## src/rtl/median_delay_line.sv

```systemverilog
// median_delay_line
//   Runtime-adjustable delay line for the median-filter pixel pipeline.
//   Delays an N-bit sample stream by L clock-enabled cycles (L = clamp(len),
//   1..DEPTH). It also flags when the output holds real data. Storage is a
//   circular buffer of L-1 stages followed by the output register q.
//
// Ports
//   clk      rising-edge clock
//   rst_n    synchronous reset, active low
//   ce       clock enable, one sample accepted per enabled cycle
//   len      requested delay in ce-cycles (0 -> 1, >DEPTH -> DEPTH)
//   d        input sample
//   q        delayed sample (registered, 0 until valid)
//   q_valid  q holds a genuine delayed sample
module median_delay_line #(
    parameter int N     = 5,
    parameter int DEPTH = 16,
    localparam int LEN_W = $clog2(DEPTH + 1)
) (
    input  logic             clk,
    input  logic             rst_n,
    input  logic             ce,
    input  logic [LEN_W-1:0] len,
    input  logic [N-1:0]     d,
    output logic [N-1:0]     q,
    output logic             q_valid
);

    // The buffer holds at most DEPTH-1 stages. It is rounded up to a power of two
    // so that the pointer indexes it exactly.
    localparam int PTR_W = (DEPTH > 2) ? $clog2(DEPTH - 1) : 1;
    localparam int MEM_D = 1 << PTR_W;

    logic [N-1:0]     mem [MEM_D];
    logic [LEN_W-1:0] len_c;
    logic [LEN_W-1:0] len_q;
    logic [LEN_W-1:0] fill;
    logic [LEN_W-1:0] last_ptr;
    logic [LEN_W:0]   fill_inc;
    logic [PTR_W-1:0] ptr;
    logic             restart;
    logic             accept;
    logic             now_valid;
    logic             wrap;
    logic             bypass;

    // Clamp the requested length. Also derive the per-edge control terms.
    // A change of clamp class causes a restart. The sample presented on that
    // edge is dropped. A length of one bypasses the buffer entirely.
    always_comb begin
        len_c = len;
        if (len == '0) begin
            len_c = LEN_W'(1);
        end else if (len > LEN_W'(DEPTH)) begin
            len_c = LEN_W'(DEPTH);
        end
        restart   = (len_c != len_q);
        accept    = ce && !restart;
        fill_inc  = {1'b0, fill} + (LEN_W + 1)'(1);
        now_valid = (fill_inc >= {1'b0, len_q});
        bypass    = (len_q == LEN_W'(1));
        last_ptr  = len_q - LEN_W'(2);
        wrap      = (LEN_W'(ptr) == last_ptr);
    end

    // Buffer write. The stage under the pointer is read into q on the same
    // edge, so each stage holds a sample for exactly L-1 accepts.
    // The buffer is never cleared. The fill count masks stale contents.
    always_ff @(posedge clk) begin
        if (rst_n && accept && !bypass) begin
            mem[ptr] <= d;
        end
    end

    // Control and output register. q acts as the synchronous read register
    // of the buffer. It is forced to zero until L samples have been accepted.
    always_ff @(posedge clk) begin
        if (!rst_n || restart) begin
            q       <= '0;
            q_valid <= 1'b0;
            ptr     <= '0;
            fill    <= '0;
            len_q   <= len_c;
        end else if (ce) begin
            if (fill != len_q) begin
                fill <= fill_inc[LEN_W-1:0];
            end
            q_valid <= now_valid;
            if (!now_valid) begin
                q <= '0;
            end else if (bypass) begin
                q <= d;
            end else begin
                q <= mem[ptr];
            end
            if (!bypass) begin
                ptr <= wrap ? '0 : ptr + PTR_W'(1);
            end
        end
    end

endmodule
```

## config.mk

```make
export PLATFORM = asap7
export DESIGN_NAME = median_delay_line
export DESIGN_NICKNAME = d
export VERILOG_FILES = /design/src/rtl/median_delay_line.sv
export SDC_FILE = /design/constraint.sdc
export NUM_CORES = 1
export LEC_CHECK = 0
export BUFFER_PORTS_ARGS = -buffer_cell BUFx2_ASAP7_75t_R
export CORE_MARGIN = 1
export CORE_UTILIZATION = 40
export CORNER = WC
export DETAILED_ROUTE_END_ITERATION = 12
export PLACE_DENSITY = 0.56
export SYNTH_ARGS = -nofsm -noshare
export SYNTH_HDL_FRONTEND = slang
export SYNTH_SLANG_ARGS = --single-unit
```

## constraint.sdc

```tcl
# times in ps, capacitances in fF
create_clock -name clk -period 1200 [get_ports clk]
set_input_delay 180 -clock clk [delete_from_list [all_inputs] [get_ports clk]]
set_output_delay 180 -clock clk [all_outputs]
set_load 2 [all_outputs]
```

==> results.tsv, run 1 <==
metric	value	unit
dr_wl_m4	69	um
grt_pass1_vias	4748	
tns	0	ps
cts_tree	done	
dp_hpwl	1.047	mm
finalHoldViolCount	0	
track_usage	0.07139	
synth_cell_types	39	
end_kind	flop	
yosysWarnings	1	
dr_wl_m3	737	um
n_fill_cell	979	
period_needed	701.7	ps
wl_per_cell	2.105	um
hp-class	in2reg	
ir_drop	0.5934	mV
synth_async_sr_flop_share	0	
cts_made_buffers	9	
wl	1.520	mm
syn-cell-area	80.34	um2
drt_iter0_drc	100	
syn_inst	626	
fmax	1425	MHz
maxSlewHeadroom	0.2551	
cp_data_arrival_time	808	ps
maxCapViolCount	0	
initial_core_util	0.4060	
io_pins	19	
skew	9.640	ps
power_density	1883	nW/um2
portBuffers	18	
grt.overflow.total	0	
drc	0	
critPathKind	reg2reg	
drv_slew	0	
cp_cell_sequence	BUFx2 > INVx1 > OA211x2 > OR3x1 > AND3x1 > OA21x2 > AO21x1 > AO32x1	
yosys.area.top_type	DFFHQNx1	
syn_to_final_growth	3.049	%
drive_gt1_frac	0.3657	
seq_area_frac_synth	0.3775	
clock_latency	101	ps
status	completed	
clock_path_buffers	2	
die_width	16.17	um
wirelength_m2	684	um
p_total	0.1559	mW
htreeDepth	3	
drt_pass1_iterations	4	
synth.area.top_cells	DFFHQNx1 (38%), NOR2x1 (7.4%), AO21x2 (6.5%), OA211x2 (5.8%), NAND2x1 (5.0%)	
leakagePower	1039	nW
root_buffer	BUFx4	
tightest_slew	238.4	ps
grt_max_degree	45	
die_area	261.5	um2
final_cell_mix	DFFHQNx1 (103), NOR2x1 (68), INVx1 (63), AO21x2 (51), NAND2x1 (46)	
cts.sinks	104	
synth_top_area_frac	0.3775	
avgSynthCellArea	0.1283	um2
clkTransAtPathRegs	52	ps
rsz0062_at_grt	false	
ctsHoldBuffers	0	
cp.required	1307	ps
num_rows	52	
max_stage_delay	196	ps
die_y	16.17	um
gp_congestion	0.5358	
stdcell_area	82.79	um2
critPathTopFamily	buffers and inverters	
crit_path_max_fanout	44	
core_area	197.9	um2
antenna_cells	0	
fin_crit_sh	0.5848	
cts_setup_buffers	0	
hp-start	len[4]	
crit_path_start_kind	flop	
num_vias	5138	
final_common_cell	DFFHQNx1	
synth_ff_type	DFFHQNx1	
ctsResizeCount	0	
yosys_register_bits	104	
synth_nets	639	
place_area	80.64	um2
viasPerCell	7.116	
nets	626	
grt_pass1_wl	2.378	mm
path_buf_inv	2	
ant_nets	0	
setup_violations	0	
critPathSlowestCell	DFFHQNx3	
-- power breakdown --
part	switching (mW)	leakage [nW]	internal, mW
logic	0.00852	691	0.0120
registers	0.00216	313	0.0831
clock network	0.0293	34.4	0.0197
-- metal layers --
metal,track usage,vias to the layer above,part of all wire
M1,-,2091,-
M3,0.1414,193,0.48
M5,0.01862,0,0.018
M2,0.1714,2830,0.45
M4,0.01599,24,0.045
M7,0,-,0
M6,0,0,0
-- synth_stat cells (all sizes together) (4+ instances only) --
| cell | n |
|---|---|
| OR2 | 10 |
| NAND2 | 47 |
| AND3 | 17 |
| OA211 | 40 |
| AO21 | 90 |
| BUF | 44 |
| XNOR2 | 10 |
| AOI21 | 4 |
| AO32 | 9 |
| OR3 | 29 |
| AND2 | 21 |
| XOR2 | 4 |
| AND5 | 12 |
| NOR2 | 68 |
| INV | 66 |
| DFFHQN | 104 |
| AND4 | 7 |
| OA21 | 35 |
-- area by class of cell --
| type | instances | area, um2 | share of cell area |
|---|---|---|---|
| well taps | 104 | 3.033 | 0.03663 |
| multi-input cells | 412 | 42.85 | 0.5176 |
| inverters | 66 | 2.945 | 0.03558 |
| clock inverters | 6 | 0.7873 | 0.009510 |
| repair buffers | 20 | 1.458 | 0.01761 |
| flip-flops and latches | 104 | 30.36 | 0.3667 |
| clock buffers | 10 | 1.356 | 0.01638 |
-- final timing paths --
path / endpoint / slack [ps] / depth (start not counted)
max reg2reg: q[2]$_SDFFE_PP0P_ / 498 / 8
min: len_q[4]$_DFFE_PP_ / 85 / 1
min reg2reg: q[4]$_SDFFE_PP0P_ / 103 / 2
max: q[2]$_SDFFE_PP0P_ / 498 / 8
-- flip-flops by register name, summed over array words and instances (netlist names), named ones only --
signal	cells
mem	80
fill	5
q_valid	1
len_q	5
ptr	4
q	5
-- worst reg2reg max path, stage by stage, from the launching register on --
cell and delay, ps:
DFFHQNx3 196, BUFx2 148, INVx1 84, OA211x2 86
OR3x1 45, AND3x1 30, OA21x2 39, AO21x1 34
AO32x1 45
-- cells by family (layout without fill, tap and decap cells) --
group | Yosys count | after routing | synth area share
DFF | 104 | 104 | 0.3775
AOI/OAI and AO/OA | 183 | 183 | 0.2370
xor gates and xnor gates | 14 | 14 | 0.02831
buffers and inverters | 110 | 102 | 0.08911
and+or+nand+nor | 214 | 214 | 0.2664
adders and majority gates | 1 | 1 | 0.001633
-- through the flow --
| step | hold WS (ps) | util | cells | setup slack [ps] |
|---|---|---|---|---|
| after floorplan | 102.3 | - | 626 | 663.2 |
| after global placement | 101.3 | 0.4075 | 706 | 497.1 |
| after detailed placement | 102.7 | 0.4075 | 706 | 491.4 |
| after CTS | 81.87 | 0.4184 | 722 | 500.2 |
| after global routing | 76.44 | 0.4184 | 722 | 472.2 |
| final | 84.89 | 0.4184 | 722 | 498.3 |
No activity file was read; power rests on OpenSTA's default activity.
==> run 2, diff against run 1 <==
Clock period 1200 ps to 730 ps, I/O delays scaled along.
==> results.tsv, run 2 (synthesized netlist as in run 1, its figures left out) <==
metric	value	unit	change
status	completed		
cts_setup_buffers	0		unchanged
cts.sinks	104		unchanged
tightest_slew	242.1	ps	+3.732 ps
finalHoldViolCount	0		unchanged
antenna_cells	0		unchanged
p_int	0.1962	mW	+71%
drt_iter0_drc	96		-4.0%
critPathKind	reg2reg		
viasPerCell	7.129		+0.18%
cts_tree	done		
fin_crit_sh	0.7813		+0.1965
syn_to_final_growth	3.412	%	
swShare	0.2368		-0.01990
cts_made_buffers	9		unchanged
maxCapViolCount	0		unchanged
cp.required	807	ps	-500 ps
leakagePower	1050	nW	+1.1%
max_stage_delay	147	ps	-49 ps
reg2reg_slack	160	ps	-339 ps
clock_latency	99	ps	-2 ps
rsz0062_at_grt	false		
fmax	1753	MHz	+23%
wl	1.553	mm	+2.2%
setup_violations	0		unchanged
ant_nets	0		unchanged
grt_max_degree	31		-31%
ir_drop	1.014	mV	+71%
grt.overflow.total	0		unchanged
final_cell_mix	DFFHQNx1 (103), NOR2x1 (68), INVx1 (63), AO21x2 (51), NAND2x1 (46)		
clock_path_buffers	2		unchanged
grt_pass1_wl	2.436	mm	+2.4%
htreeDepth	3		unchanged
final_common_cell	DFFHQNx1		
wirelength_m2	667	um	-2.5%
critPathSlowestCell	DFFHQNx1		
core_area	197.9	um2	unchanged
p_seq_frac	0.543		-0.006
die_y	16.17	um	unchanged
highest_layer	M5		
largest_reg_flops	80		unchanged
crit_path_max_fanout	19		-57%
cp_data_arrival_time	647	ps	-161 ps
nets	630		+0.64%
drv_slew	0		unchanged
fin_util	0.4198		+0.001474
track_usage	0.07319		+0.001807
end_kind	flop		
die_width	16.17	um	unchanged
dp_hpwl	1.064	mm	+1.6%
cp_cell_sequence	XNOR2x1 > NOR2x1 > AO21x1 > AO32x1 > AND3x1 > NAND3x1 > OA21x2		
power_density	3111	nW/um2	+65%
num_vias	5176		+0.74%
portBuffers	18		unchanged
skew	8.358	ps	-1.282 ps
root_buffer	BUFx4		
regMostFlops	mem		
drive_gt1_frac	0.3698		+0.004079
path_buf_inv	0		-2
drc	0		unchanged
grt_pass1_vias	4712		-0.76%
ctsResizeCount	0		unchanged
p_total	0.2585	mW	+66%
io_pins	19		unchanged
gp_congestion	0.5472		+2.1%
crit_path_start_kind	flop		
die_area	261.5	um2	unchanged
dr_wl_m3	771	um	+4.6%
ctsHoldBuffers	0		unchanged
wl_per_cell	2.139	um	+1.6%
initial_core_util	0.4060		unchanged
hp-class	in2reg		
p_clk_frac	0.323		+0.008
dr_wl_m4	91	um	+32%
maxSlewHeadroom	0.2435		-0.01166
critPathTopFamily	simple AND/OR/NAND/NOR gates		
period_needed	570.3	ps	-131.4 ps
power_frac_comb	0.135		about the same
clkTransAtPathRegs	46	ps	-6 ps
num_rows	52		unchanged
tns	0	ps	unchanged
p_sw	0.06120	mW	+53%
drt_pass1_iterations	4		unchanged
[run 2: cell count changes in the layout (fill, tap and decap cells not counted), sizes merged]
cell / delta
BUF: +8
INV: -3
CKINVDC: -1
[run 2: layer usage]
metal,up-vias,GRT usage
M7,-,0
M6,0,0
M5,0,0.01396
M4,23,0.01942
M3,182,0.1486
M2,2873,0.1733
M1,2098,-
[run 2: worst reg2reg max path: cells and delay by family, from the launching register on]
family / cells / stage delay (ps)
AND/OR/NAND/NOR: 3 / 206
flip-flops: 1 / 147
AO/OA/AOI/OAI: 3 / 134
XOR/XNOR: 1 / 63
[run 2: path summary, 6_finish.rpt]
check             depth (start not counted)          startpoint             endpoint
setup / recovery                          7  len_q[2]$_DFFE_PP_  mem[5][3]$_DFFE_PP_
hold / removal                            1              len[4]   len_q[4]$_DFFE_PP_
setup reg to reg                          7  len_q[2]$_DFFE_PP_  mem[5][3]$_DFFE_PP_
hold reg to reg                           2   q[1]$_SDFFE_PP0P_    q[1]$_SDFFE_PP0P_
[run 2: area by class of cell]
class	count	area (um2)
Clock buffer	14	1.910
Fill cell	981	114.8
Tap cell	104	3.033
Timing Repair Buffer	24	1.808
Multi-Input combinational cell	412	42.85
Inverter	66	2.945
Sequential cell	104	30.36
Clock inverter	2	0.1750
[run 2: power by group through the flow]
stage / clock network, mW / logic [mW] / registers [mW]
finish: 0.0834 / 0.0349 / 0.140
detailed placement: 0 / 0.0348 / 0.146
floorplan: 0 / 0.0320 / 0.145
global placement: 0 / 0.0349 / 0.146
global route: 0.0887 / 0.0363 / 0.140
CTS: 0.0850 / 0.0350 / 0.140
[run 2: through the flow]
stage               cell area (um2)  setup WS [ps]  instances  hold WS (ps)
finish                        83.08          159.7        726         16.03
global route                  83.08          128.8        726         7.146
CTS                           83.08          153.4        726         12.73
detailed placement            80.99          159.0        710         101.5
global placement              80.99          173.6        710         101.2
floorplan                     80.34          263.7        626         102.3
==> run 3, diff against run 2 <==
Clock period 730 ps to 570 ps, I/O delays scaled along.
==> results.tsv, run 3 (synthesized netlist as in run 1, its figures left out) <==
metric	value	unit	change
maxSlewHeadroom	0.5705		+0.3270
clkTransAtPathRegs	49	ps	+3 ps
n_fill_cell	980		-0.10%
drt_pass1_iterations	3		-1
dp_hpwl	1.082	mm	+1.7%
power_density	4103	nW/um2	+32%
num_vias	5222		+0.89%
fin_crit_sh	0.8922		+0.1109
viasPerCell	7.144		+0.20%
setup_violations	0		unchanged
cts_made_buffers	9		unchanged
dr_wl_m4	97	um	+6.6%
hp-start	len[3]		
wl_per_cell	2.101	um	-1.8%
core_area	197.9	um2	unchanged
die_width	16.17	um	unchanged
die_y	16.17	um	unchanged
clock_path_buffers	2		unchanged
die_area	261.5	um2	unchanged
portBuffers	18		unchanged
antenna_cells	0		unchanged
ant_nets	0		unchanged
gp_congestion	0.5356		-2.1%
end_kind	flop		
tns	0	ps	unchanged
holdWs	14.38	ps	-1.643 ps
max_stage_delay	144	ps	-4 ps
leakagePower	1069	nW	+1.8%
final-seq-area	30.36	um2	unchanged
drc	0		unchanged
root_buffer	BUFx4		
cp_data_arrival_time	606	ps	-41 ps
io_pins	19		unchanged
num_rows	52		unchanged
critPathKind	reg2reg		
grt_max_degree	37		+19%
cts.sinks	104		unchanged
fin_util	0.4248		+0.005010
largest_reg_flops	80		unchanged
final_common_cell	DFFHQNx1		
hp-class	in2reg		
final_cell_mix	DFFHQNx1 (103), NOR2x1 (68), INVx1 (63), AO21x2 (51), NAND2x1 (46)		
nets	635		+0.79%
finalHoldViolCount	0		unchanged
status	completed		
p_total	0.3449	mW	+33%
htreeDepth	3		unchanged
syn_to_final_growth	4.646	%	
initial_core_util	0.4060		unchanged
place_area	81.36	um2	+0.45%
track_usage	0.07232		-0.0008726
period_needed	508.6	ps	-61.78 ps
cp.required	667	ps	-140 ps
critPathSlowestCell	DFFHQNx3		
grt_pass1_vias	4714		+0.042%
wl	1.536	mm	-1.1%
grt_pass1_wl	2.401	mm	-1.4%
wirelength_m2	653	um	-2.1%
tightest_slew	137.5	ps	-104.6 ps
skew	8.264	ps	-0.09456 ps
grt.overflow.total	0		unchanged
drv_slew	0		unchanged
clock_latency	100	ps	about the same
cp_cell_sequence	BUFx5 > OA211x2 > OR3x1 > AND3x1 > OA21x2 > AO21x1 > AO32x1		
drive_gt1_frac	0.3748		+0.005026
crit_path_start_kind	flop		
ctsResizeCount	0		unchanged
crit_path_max_fanout	36		+17
stdcell_area	84.07	um2	+1.2%
rsz0062_at_grt	false		
multi_input_comb_area	42.85	um2	unchanged
dr_wl_m3	759	um	-1.6%
drt_iter0_drc	99		+3.1%
fmax	1966	MHz	+12%
regMostFlops	mem		
maxCapViolCount	0		unchanged
cts_tree	done		
ir_drop	1.885	mV	+86%
==> run 3: area by class of cell <==
class                   count  share of cell area
inverters                  66             0.03503
clock inverters             4            0.007631
flip-flops and latches    104              0.3611
well taps                 104             0.03607
multi-input cells         412              0.5097
clock buffers              12             0.02376
repair buffers             29             0.02671
==> run 3: layer usage <==
layer / global-route usage / share of wire / vias up
M3: 0.1441 / 0.49 / 222
M4: 0.02047 / 0.063 / 23
M5: 0.01489 / 0.016 / 0
M6: 0 / 0 / 0
M1: - / - / 2108
M7: 0 / 0 / -
M2: 0.1723 / 0.43 / 2869
==> run 3: worst paths after layout <==
path / endpoint / slack, ps / cells after the start
hold reg to reg: q[1]$_SDFFE_PP0P_ / 102 / 2
setup / recovery: q[1]$_SDFFE_PP0P_ / 61 / 7
hold / removal: len_q[3]$_DFFE_PP_ / 14 / 2
setup reg to reg: q[1]$_SDFFE_PP0P_ / 61 / 7
==> run 3: timing repair <==
item / CTS / global route
hold endpoints to repair: 1 / 0
hold buffers: 1 / 0
setup buffers: 0 / 0
==> run 3: metrics by stage <==
stage                     instances  setup slack, ps
after floorplan                 626            111.6
after global placement          714            54.87
after detailed placement        714            44.71
after CTS                       731            64.73
after global routing            731            52.68
final                           731            61.44
==> run 3: critical path: cells and delay by family, from the launching register on <==
family	cells	cell delay (ps)
flip-flops	1	144
buffers and inverters	1	87
AO/OA/AOI/OAI	4	191
AND/OR/NAND/NOR	2	77
==> run 3: power breakdown <==
| group | total, mW | switching, mW | internal [mW] |
|---|---|---|---|
| logic | 0.0454 | 0.0188 | 0.0259 |
| clock network | 0.121 | 0.0609 | 0.0597 |
| registers | 0.179 | 0.00361 | 0.175 |
